--- src/rtl/uart_rx_byte.sv ---
// UART receiver: 2-FF synchronised line, mid-bit sampling, 8 data bits LSB-first,
// one-byte valid/ready holding register. Optional even parity with `UART_RX_PARITY_EN.
module uart_rx_byte #(
  parameter int CLK_FREQ  = 125000000,
  parameter int BAUD_RATE = 9600
) (
  input  logic       clk,
  input  logic       rst,
  input  logic       rx_pin_in,
  output logic [7:0] rx_data,
  output logic       rx_valid,
  input  logic       rx_ready,
  output logic       frame_err,
  output logic       overrun,
  output logic       parity_err
);

  localparam int CLKS_PER_BIT = CLK_FREQ / BAUD_RATE;
  localparam int HALF_BIT     = CLKS_PER_BIT / 2;
  localparam logic [14:0] BIT_LAST  = 15'(CLKS_PER_BIT - 1);
  localparam logic [14:0] HALF_LAST = 15'(HALF_BIT - 1);

  typedef enum logic [2:0] {
    IDLE   = 3'd0,
    START  = 3'd1,
    DATA   = 3'd2,
`ifdef UART_RX_PARITY_EN
    PARITY = 3'd3,
`endif
    STOP   = 3'd4,
    BREAK  = 3'd5
  } state_t;

  state_t      state_q, state_d;
  logic        sync1_q, sync2_q;
  logic [14:0] cnt_q, cnt_d;
  logic [2:0]  idx_q, idx_d;
  logic [7:0]  shreg_q, shreg_d;
  logic [7:0]  rx_data_q;
  logic        rx_valid_q;
  logic        frame_err_q;
  logic        overrun_q;
  logic        deliver_s;
  logic        ferr_s;
  logic        rxs;

`ifdef UART_RX_PARITY_EN
  logic        par_bad_q, par_bad_d;
  logic        perr_s;
  logic        parity_err_q;

  function automatic logic even_parity_ok(input logic [7:0] d, input logic p);
    return ~(^d ^ p);
  endfunction
`endif

  assign rxs = sync2_q;

  // Two-flop synchroniser for the asynchronous line, idling high.
  always_ff @(posedge clk or negedge rst) begin
    if (!rst) begin
      sync1_q <= 1'b1;
      sync2_q <= 1'b1;
    end else begin
      sync1_q <= rx_pin_in;
      sync2_q <= sync1_q;
    end
  end

  // Receive FSM state, baud counter, bit index and shift register.
  always_ff @(posedge clk or negedge rst) begin
    if (!rst) begin
      state_q <= IDLE;
      cnt_q   <= 15'd0;
      idx_q   <= 3'd0;
      shreg_q <= 8'h00;
`ifdef UART_RX_PARITY_EN
      par_bad_q <= 1'b0;
`endif
    end else begin
      state_q <= state_d;
      cnt_q   <= cnt_d;
      idx_q   <= idx_d;
      shreg_q <= shreg_d;
`ifdef UART_RX_PARITY_EN
      par_bad_q <= par_bad_d;
`endif
    end
  end

  // Next-state logic; sample points are mid-start, then one bit period apart.
  always_comb begin
    state_d   = state_q;
    cnt_d     = cnt_q;
    idx_d     = idx_q;
    shreg_d   = shreg_q;
    deliver_s = 1'b0;
    ferr_s    = 1'b0;
`ifdef UART_RX_PARITY_EN
    par_bad_d = par_bad_q;
    perr_s    = 1'b0;
`endif
    case (state_q)
      IDLE: begin
        cnt_d = 15'd0;
        if (!rxs) begin
          state_d = START;
        end else begin
          state_d = IDLE;
        end
      end
      START: begin
        if (cnt_q == HALF_LAST) begin
          cnt_d = 15'd0;
          idx_d = 3'd0;
          if (rxs) begin
            state_d = IDLE;
          end else begin
            state_d = DATA;
          end
        end else begin
          cnt_d = cnt_q + 15'd1;
        end
      end
      DATA: begin
        if (cnt_q == BIT_LAST) begin
          cnt_d          = 15'd0;
          shreg_d[idx_q] = rxs;
          if (idx_q == 3'd7) begin
`ifdef UART_RX_PARITY_EN
            state_d = PARITY;
`else
            state_d = STOP;
`endif
          end else begin
            idx_d = idx_q + 3'd1;
          end
        end else begin
          cnt_d = cnt_q + 15'd1;
        end
      end
`ifdef UART_RX_PARITY_EN
      PARITY: begin
        if (cnt_q == BIT_LAST) begin
          cnt_d     = 15'd0;
          par_bad_d = ~even_parity_ok(shreg_q, rxs);
          perr_s    = ~even_parity_ok(shreg_q, rxs);
          state_d   = STOP;
        end else begin
          cnt_d = cnt_q + 15'd1;
        end
      end
`endif
      STOP: begin
        if (cnt_q == BIT_LAST) begin
          cnt_d = 15'd0;
          if (rxs) begin
            state_d = IDLE;
`ifdef UART_RX_PARITY_EN
            deliver_s = ~par_bad_q;
`else
            deliver_s = 1'b1;
`endif
          end else begin
            ferr_s  = 1'b1;
            state_d = BREAK;
          end
        end else begin
          cnt_d = cnt_q + 15'd1;
        end
      end
      BREAK: begin
        cnt_d = 15'd0;
        if (rxs) begin
          state_d = IDLE;
        end else begin
          state_d = BREAK;
        end
      end
      default: begin
        state_d = IDLE;
        cnt_d   = 15'd0;
      end
    endcase
  end

  // Holding register: a new byte replaces the old one only if it is being consumed.
  always_ff @(posedge clk or negedge rst) begin
    if (!rst) begin
      rx_data_q   <= 8'h00;
      rx_valid_q  <= 1'b0;
      frame_err_q <= 1'b0;
      overrun_q   <= 1'b0;
    end else begin
      frame_err_q <= ferr_s;
      overrun_q   <= deliver_s & rx_valid_q & ~rx_ready;
      if (deliver_s && (!rx_valid_q || rx_ready)) begin
        rx_data_q  <= shreg_q;
        rx_valid_q <= 1'b1;
      end else if (rx_valid_q && rx_ready) begin
        rx_valid_q <= 1'b0;
      end
    end
  end

`ifdef UART_RX_PARITY_EN
  // Parity error pulse register.
  always_ff @(posedge clk or negedge rst) begin
    if (!rst) begin
      parity_err_q <= 1'b0;
    end else begin
      parity_err_q <= perr_s;
    end
  end
  assign parity_err = parity_err_q;
`else
  assign parity_err = 1'b0;
`endif

  assign rx_data   = rx_data_q;
  assign rx_valid  = rx_valid_q;
  assign frame_err = frame_err_q;
  assign overrun   = overrun_q;

endmodule

--- config.mk ---
export PLATFORM = ihp-sg13g2
export DESIGN_NAME = uart_rx_byte
export DESIGN_NICKNAME = d
export VERILOG_FILES = /design/src/rtl/uart_rx_byte.sv
export SDC_FILE = /design/constraint.sdc
export NUM_CORES = 1
export LEC_CHECK = 0
export ABC_AREA = 1
export BUFFER_PORTS_ARGS = -buffer_cell sg13g2_buf_2
export CORE_MARGIN = 20
export CORE_UTILIZATION = 36
export CTS_CLUSTER_DIAMETER = 60
export DETAILED_ROUTE_END_ITERATION = 10
export SLEW_MARGIN = 10
export SYNTH_ARGS = -nofsm -noshare
export SYNTH_HDL_FRONTEND = slang
export SYNTH_SLANG_ARGS = --single-unit
--- constraint.sdc ---
create_clock -name clk -period 1.1 [get_ports clk]
set_input_delay 0.22 -clock clk [delete_from_list [all_inputs] [get_ports clk]]
set_output_delay 0.22 -clock clk [all_outputs]
set_load 0.03 [all_outputs]
* Yosys cells after proc, flatten, opt, wreduce, memory -nomap -nowiden *
Index checks and enable logic that the tools add are counted.

word-level totals
  word-level logic and storage cells = 67
  register bits = 42
  output and inout bits = 12

cells by class
  bitwise gates (word level) = 3
  $lt $le $gt $ge = 2
  reduce and logical (&&, ||, !) cells = 12
  multiplexer cells = 26
  equality and inequality tests = 12
  add/sub/neg operators = 2

operators with widths
  kind                     count
  $mux W15                 2
  $pmux W15 S2             1
  $mux W3                  8
  $add A15 B1 Y15 const B  1
  $eq A15 B13 Y1 const B   1
  $eq A15 B14 Y1 const B   1
  $pmux W3 S5              1
  $mux W1                  10
  $ne A2 B2 Y1 const B     5
  $eq A3 B3 Y1 const B     3
  $bwmux W8                1
  $reduce_and A4 Y1        2
  $pmux W3 S2              1
  $lt A3 B4 Y1 const B     1
  $reduce_bool A2 Y1       2
  $add A3 B1 Y3 const B    1
  $demux W1 S3             1
  $eq A3 B1 Y1 const B     1
  $eq A3 B2 Y1 const B     1
  $ge A3 B1 Y1 const B     1
  $logic_and A1 B1 Y1      3
  $logic_not A3 Y1         1
  $and A1 B1 Y1            2
  $mux W2                  1
  other kinds (5)          5

* Depth between registers and ports, before layout *
Gate-level depths: netlist (run 1).

  depth in word-level cells = 5
  gate-level depth with buffers = 9
  mapped depth without buffers = 9

* Least setup slack after synthesis (run 1) *
OpenSTA, ideal clock, no wires.

  path type = register to register
  start = register cnt_q[0]
  end = register cnt_q[14]
  clock period less this slack = 1.194 ns
  required time = 0.975 ns
  path buffers = 0
  library setup time = 0.125 ns
  slack = -0.094 ns
  cell stages (with the launch flop) = 9
  arrival = 1.069 ns
  cell sequence = dfrbpq_1 -> nand2_2 -> nor2_2 -> nand3_1 -> nor3_2 -> nand3_1 -> nor3_2 -> nand3_1 -> a21oi_1

on the way
  word-level cells in the longest chain between the ends = 3

RTL lines
  element                                  RTL line       source
  start: declaration                       36             logic [14:0] cnt_q, cnt_d;
  start signal: assignment                 82             cnt_q <= cnt_d;
  $add A15 B1 Y15 (tied with other cells)  122, 139, 169
  $mux W15, on equally long branches       113, 126, 155
  $pmux W15 S2 (*)                         103            case (state_q)
  net cnt_d[14]                            36

Mark *: on every way through the listed nets, which the timed path passes. The rest lies on a longest branch.
A chain may end at the register's enable or synchronous reset.

* Final worst setup path (run 1) *
  start = register cnt_q[1]
  end = register rx_data_q[1], in the netlist rx_data[1]

on the way
  word-level cells in the longest chain between the ends = 4

RTL lines
  element                 RTL line  source
  $eq A15 B14 Y1          155       if (cnt_q == BIT_LAST) begin
  $mux W1                 155
  $mux W1                 103
  $logic_and A1 B1 Y1     197       if (deliver_s && (!rx_valid_q || rx_ready)) begin
  end signal: assignment  198       rx_data_q <= shreg_q;
  end: declaration        39        logic [7:0] rx_data_q;

No other way between the ends.

==> results of run 1 <==
-- cell type report --
class / instances / area [µm²]
Fill cell: 550 / 4640
Clock inverter: 6 / 32.7
Inverter: 37 / 209
Tie cell: 1 / 7.26
Sequential cell: 42 / 2070
Multi-Input combinational cell: 148 / 1530
Timing Repair Buffer: 95 / 800
Clock buffer: 10 / 138
-- logic make-up after synthesis --
| logic type | after synthesis | share of synthesized area |
|---|---|---|
| buf+inv | 40 | 0.0664 |
| simple gates | 116 | 0.276 |
| mux | 1 | 0.00503 |
| xor+xnor | 1 | 0.00402 |
| flops | 42 | 0.570 |
| other cells | 1 | 0.00201 |
| compound gates | 30 | 0.0769 |
-- cell usage in the layout (no fill, tap or decap) --
| cell type | instances |
|---|---|
| nand4_1 | 6 |
| inv_1 | 39 |
| a21oi_2 | 2 |
| buf_1 | 60 |
| and2_1 | 1 |
| nand2_1 | 22 |
| o21ai_1 | 24 |
| dfrbpq_1 | 34 |
| xnor2_1 | 1 |
| tielo | 1 |
| nor4_1 | 1 |
| nor4_2 | 6 |
| inv_2 | 4 |
| nand2b_1 | 1 |
| buf_4 | 12 |
| and3_1 | 1 |
| a21o_1 | 1 |
| nor2b_1 | 1 |
| a22oi_1 | 1 |
| mux2_1 | 1 |
| nand3_1 | 11 |
| buf_2 | 31 |
| dfrbpq_2 | 8 |
| nand2_2 | 15 |
| a21oi_1 | 2 |
| nor2_1 | 24 |
| nor3_1 | 7 |
| nor3_2 | 16 |
| nor2_2 | 4 |
| buf_8 | 2 |
-- stage by stage --
step,instances,setup slack [ns],utilization,area (µm²)
6_report,339,-0.123,0.508,4790
3_3_place_gp,312,-0.129,0.456,4300
3_5_place_dp,312,-0.154,0.456,4300
5_1_grt,339,-0.231,0.508,4790
2_1_floorplan,231,-0.0809,-,3640
4_1_cts,336,-0.119,0.491,4630
-- critical path, cell delays in order, from the launching register on --
cell,delay (ns)
dfrbpq_2,0.19
nand2_2,0.07
buf_1,0.08
inv_2,0.03
nand4_1,0.16
nor2_1,0.09
nand3_1,0.12
nor2_2,0.14
buf_2,0.11
buf_1,0.06
o21ai_1,0.05
-- routing by layer --
layer	up-vias	wire length (µm)	global-route usage
Metal4	0	116	0.00167
Metal5	-	0	0
Metal2	772	3360	0.112
Metal1	1009	-	-
Metal3	22	2920	0.0799
-- flip-flops by register name, indices dropped and copies added, names as in the netlist --
register	flops
rx_data	8
state_q	3
overrun	1
sync1_q	1
shreg_q	8
frame_err	1
rxs	1
rx_valid	1
cnt_q	15
idx_q	3
-- repair_timing --
action / in CTS / in global routing
pin swaps: 16 / 12
endpoints found under the hold margin: 0 / 0
gates resized for setup: 17 / 31
endpoints found under the setup margin: 35 / 37
hold buffers: 0 / 0
setup buffers: 8 / 9
-- power by group --
part,internal [mW],switching (mW)
Sequential,2.20,0.0403
Clock,0.327,0.333
Combinational,0.175,0.362
-- worst max-delay path by stage --
stage / from / end / slack, ns / depth (start not counted)
after floorplan: cnt_q[0] / cnt_q[14] / -0.08 / 8
after global placement: cnt_q[8] / shreg_q[0] / -0.13 / 6
after detailed placement: cnt_q[8] / rx_data[0] / -0.15 / 8
after CTS: cnt_q[11] / rx_data[1] / -0.12 / 8
after global routing: cnt_q[1] / cnt_q[14] / -0.23 / 9
final: cnt_q[1] / rx_data[1] / -0.12 / 10
==> reports/metrics.yaml, run 1 <==
timing:
  setup_viol: 30
  drv_fanout: 0
  layout_setup_ws_ns: -0.123
  fin_worst_hold_slack_ns: 0.0999
  finalCritPeriodShare: 1.11
  max_slew_margin: 0.929
  rsz0062_at_grt: "true"
  finalCriticalPeriod_ns: 1.22
  worst_slew_pin_slew_ns: 0.177
  slew_viol_final: 0
  hold_viol: 0
  fin_setup_tns_ns: -1.99
  max_freq_ghz: 0.818
  finClkSkew_ns: 0.00458
synthesis:
  ys.flop_type: "dfrbpq_1"
  synth_top_cell_area_share: 0.570
  avgSynthCellArea_um2: 15.6
  yosysSeqAreaShare: 0.570
  synth_warnings: 1
  synth_cells: 231
  synth_area_leaders: "dfrbpq_1, nand2_1, o21ai_1"
  synth_cell_types: 24
  synthesis.nets: 235
  ys_top_cells_by_count: "dfrbpq_1, inv_1, nand2_1"
  synth_area_um2: 3610
  synth_area_leader_cell: "dfrbpq_1"
  ys_ff_latch: 42
  post-synth-top-count-cell: "dfrbpq_1"
clock_network:
  clk_latency_ns: 0.22
  numCtsBuffers: 9
  cts_sinks: 42
  htreeDepth: 3
  cts_root_buffer: "buf_4"
  ctsLongestPathBuffers: 2
  tritoncts: "done"
  clk_pin_slew_ns: 0.05
worst_hold_path:
  whs_endpoint: "sync1_q"
  hp-start: "rx_pin_in"
  hold_class: "in2reg"
  min_path_cells: 2
critical_path:
  end_kind: "flip-flop"
  critPathKind: "reg2reg"
  r2r_end: "rx_data[1]"
  cp.required_ns: 1.21
  r2r_cells: 10
  r2r_setup_slack_ns: -0.12
  crit_fanout: 5
  start_kind: "flip-flop"
  reg2reg_from: "cnt_q[1]"
  cp_data_arrival_time_ns: 1.33
layout:
  layout-drive-gt1-share: 0.295
  area.growth.synth_to_final_pct: 32.8
  nets: 338
  num_antenna_cells: 0
route:
  drtIter0Drc: 79
  via_per_inst: 5.32
  wirelength_um: 6390
  final_antenna_net_count: 0
  wl_per_cell_um: 18.9
  drc_errors: 0
  firstDrtPassIters: 4
  vias: 1803
global_routing:
  grt_max_degree: 9
  grt_usage: 0.0474
  grt_pass1_wl_um: 10500
  antenna_found_initial: 0
  overflow: 0
  grt_pass1_vias: 1873
pwr:
  p_leak_nw: 312
  p_total_mw: 3.44
  ir_drop_mv: 7.85
  power.density_nw_per_um2: 717
floorplan:
  die_w_um: 140
  rows: 25
  io_pins: 16
  core_area_um2: 9430
  tapCellCount: 0
  dieArea_um2: 19600
  die_h_um: 140
  initial_core_util: 0.383
place:
  gp_congestion: 0.474
  io_buffers: 14
  dp_hpwl_um: 4920
run_status:
  violations: "negative setup slack"
  outcome: "finished, violations left"
run:
  drv_cap: 0
Power figures use the tool's default switching activity.
==> run 2: changes to the inputs <==
--- a/config.mk
+++ b/config.mk
@@ -8,7 +8,7 @@
 export ABC_AREA = 1
 export BUFFER_PORTS_ARGS = -buffer_cell sg13g2_buf_2
 export CORE_MARGIN = 20
-export CORE_UTILIZATION = 36
+export CORE_UTILIZATION = 40
 export CTS_CLUSTER_DIAMETER = 60
 export DETAILED_ROUTE_END_ITERATION = 10
 export SLEW_MARGIN = 10
==> run 2 against run 1 <==
The flow still finishes with violations (negative setup slack). Critical endpoint is now cnt_q[11]. Register-to-register slack is essentially flat. Global-route usage is 0.73 points higher. Sequential cell count unchanged. Cell count grew 3.5%. Die area fell by 7.2%. Clock power rose by 3%. Design area increased by 2.0%. Sequential power about the same. Hold slack got worse by 0.0071 ns. Sequential share of layout area down 0.83 points.
==> reports/metrics.yaml, run 2 (synthesized netlist as in run 1, its figures left out) <==
route:
  dr_wl_metal3_um: 3000  # +2.7%
  drtIter0Drc: 134  # +70%
  firstDrtPassIters: 4  # unchanged
  drc_errors: 0  # unchanged
  via_per_inst: 5.59  # +5.1%
  final_antenna_net_count: 0  # unchanged
  wirelength_um: 6950  # +8.7%
  wl_per_cell_um: 19.8  # +5.0%
  vias: 1962  # +8.8%
  dr_wl_metal4_um: 375  # +220%
  wl_metal2_um: 3580  # +6.5%
pwr:
  p_sw_frac: 0.219  # +0.00527
  pwr-share-clk: 0.196  # +0.004
  p_total_mw: 3.46  # +0.81%
  ir_drop_mv: 4.92  # -37%
  comb_power_share: 0.155  # about the same
  p_sw_mw: 0.759  # +3.3%
  power.density_nw_per_um2: 709  # -1.1%
  p_seq_frac: 0.649  # -0.003
  p_int_mw: 2.70  # +0.13%
  p_leak_nw: 257  # -18%
critical_path:
  end_kind: "flip-flop"
  crit_fanout: 3  # -2
  start_kind: "flip-flop"
  cp.required_ns: 1.20  # about the same
  critPathKind: "reg2reg"
  cp_data_arrival_time_ns: 1.32  # about the same
  r2r_cells: 10  # unchanged
clock_network:
  htreeDepth: 3  # unchanged
  tritoncts: "done"
  clk_pin_slew_ns: 0.05  # about the same
  cts_sinks: 42  # unchanged
  clk_latency_ns: 0.23  # about the same
  cts_root_buffer: "buf_4"
  numCtsBuffers: 9  # unchanged
  ctsLongestPathBuffers: 2  # unchanged
layout:
  largest_register: "cnt_q"
  largest_reg_flops: 15  # unchanged
  num_antenna_cells: 0  # unchanged
  layout_commonest_cell: "buf_1"
  layout_common_cells: "buf_1, inv_1, dfrbpq_1, buf_2, o21ai_1"
  area.growth.synth_to_final_pct: 35.4
  nets: 350  # +3.6%
  layout-drive-gt1-share: 0.276  # -0.0186
timing:
  fin_setup_tns_ns: -2.77  # -0.785 ns
  finalCritPeriodShare: 1.11  # +0.00148
  worst_slew_pin_slew_ns: 0.249  # +0.0721 ns
  max_freq_ghz: 0.817  # -0.13%
  finClkSkew_ns: 0.00778  # +0.00319 ns
  finalCriticalPeriod_ns: 1.22  # +0.00163 ns
  drv_fanout: 0  # unchanged
  max_slew_margin: 0.901  # -0.0287
  hold_viol: 0  # unchanged
  layout_setup_ws_ns: -0.124  # -0.00163 ns
  slew_viol_final: 0  # unchanged
  rsz0062_at_grt: "true"
  setup_viol: 33  # +10%
floorplan:
  tapCellCount: 0  # unchanged
  core_area_um2: 8580  # -9.1%
  io_pins: 16  # unchanged
  initial_core_util: 0.421  # +0.0382
  die_w_um: 135  # -3.7%
  dieArea_um2: 18200  # -7.2%
  die_h_um: 135  # -3.7%
  rows: 24  # -4.0%
global_routing:
  grt_max_degree: 9  # unchanged
  grt_pass1_wl_um: 11200  # +6.9%
  grt_usage: 0.0548  # +0.00730
  overflow: 0  # unchanged
  grt_pass1_vias: 1947  # +4.0%
  antenna_found_initial: 0  # unchanged
worst_hold_path:
  min_path_cells: 2  # unchanged
  hold_class: "in2reg"
run:
  drv_cap: 0  # unchanged
run_status:
  outcome: "finished, violations left"
  violations: "negative setup slack"
place:
  dp_hpwl_um: 4870  # -1.0%
  gp_congestion: 0.455  # -3.9%
  io_buffers: 14  # unchanged
run 2: cell count changes in the layout (fill, tap and decap cells not counted), moves of 2 or more:
cell / change
buf_1: +16
nor2_1: -5
nor2_2: +5
buf_2: -4
nor3_1: +3
nor3_2: -3
buf_4: -2
buf_8: +2
run 2: area by class of cell:
cell class	instances	area, µm²
fillers	461	3690
flip-flops and latches	42	2070
multi-input cells	148	1520
repair buffers	107	898
inverters	37	220
clock buffers	10	138
clock inverters	6	32.7
tie cells	1	7.26
run 2: per-stage QoR:
stage / cells / worst slack, ns / area [µm²] / util / hold slack, ns
global placement: 312 / -0.144 / 4270 / 0.497 / 0.185
CTS: 349 / -0.102 / 4720 / 0.551 / 0.0822
floorplan: 231 / -0.0809 / 3640 / - / 0.184
finish: 351 / -0.124 / 4890 / 0.570 / 0.0928
global route: 351 / -0.216 / 4890 / 0.570 / 0.0732
detailed placement: 312 / -0.135 / 4270 / 0.497 / 0.184
run 2: power by group through the flow:
stage	Combinational, mW	Sequential (mW)	Clock, mW
final	0.537	2.25	0.678
after global routing	0.602	2.26	0.747
after CTS	0.508	2.25	0.699
after detailed placement	0.470	2.27	0
after global placement	0.464	2.27	0
after floorplan	0.247	2.27	0
run 2: per-layer routing:
| layer | share of wire | global-route usage | up-vias |
|---|---|---|---|
| Metal2 | 0.51 | 0.142 | 866 |
| Metal1 | - | - | 1029 |
| Metal5 | 0 | 0 | - |
| Metal4 | 0.054 | 0 | 0 |
| Metal3 | 0.43 | 0.0840 | 67 |
run 2: path summary, 6_finish.rpt:
path | slack [ns] | end | from
min in group asynchronous | 0.23 | rx_data[6] | rst
min reg2reg | 0.20 | rxs | sync1_q
max | -0.12 | cnt_q[11] | cnt_q[5]
max in group asynchronous | 0.55 | cnt_q[10] | rst
max reg2reg | -0.12 | cnt_q[11] | cnt_q[5]
min | 0.09 | sync1_q | rx_pin_in
run 2: timing repair:
action	in CTS	in global routing
pin swaps	19	16
hold buffers	0	0
setup buffers	24	11
setup endpoints to repair	35	37
gates resized for setup	30	28
run 2: critical path, cell delays in order (launching register included):
cell	delay, ns
dfrbpq_2	0.20
buf_1	0.07
buf_2	0.09
nand3_1	0.14
nor3_2	0.11
nand3_1	0.13
buf_2	0.12
buf_8	0.08
inv_8	0.02
nor2_2	0.03
nor3_2	0.08
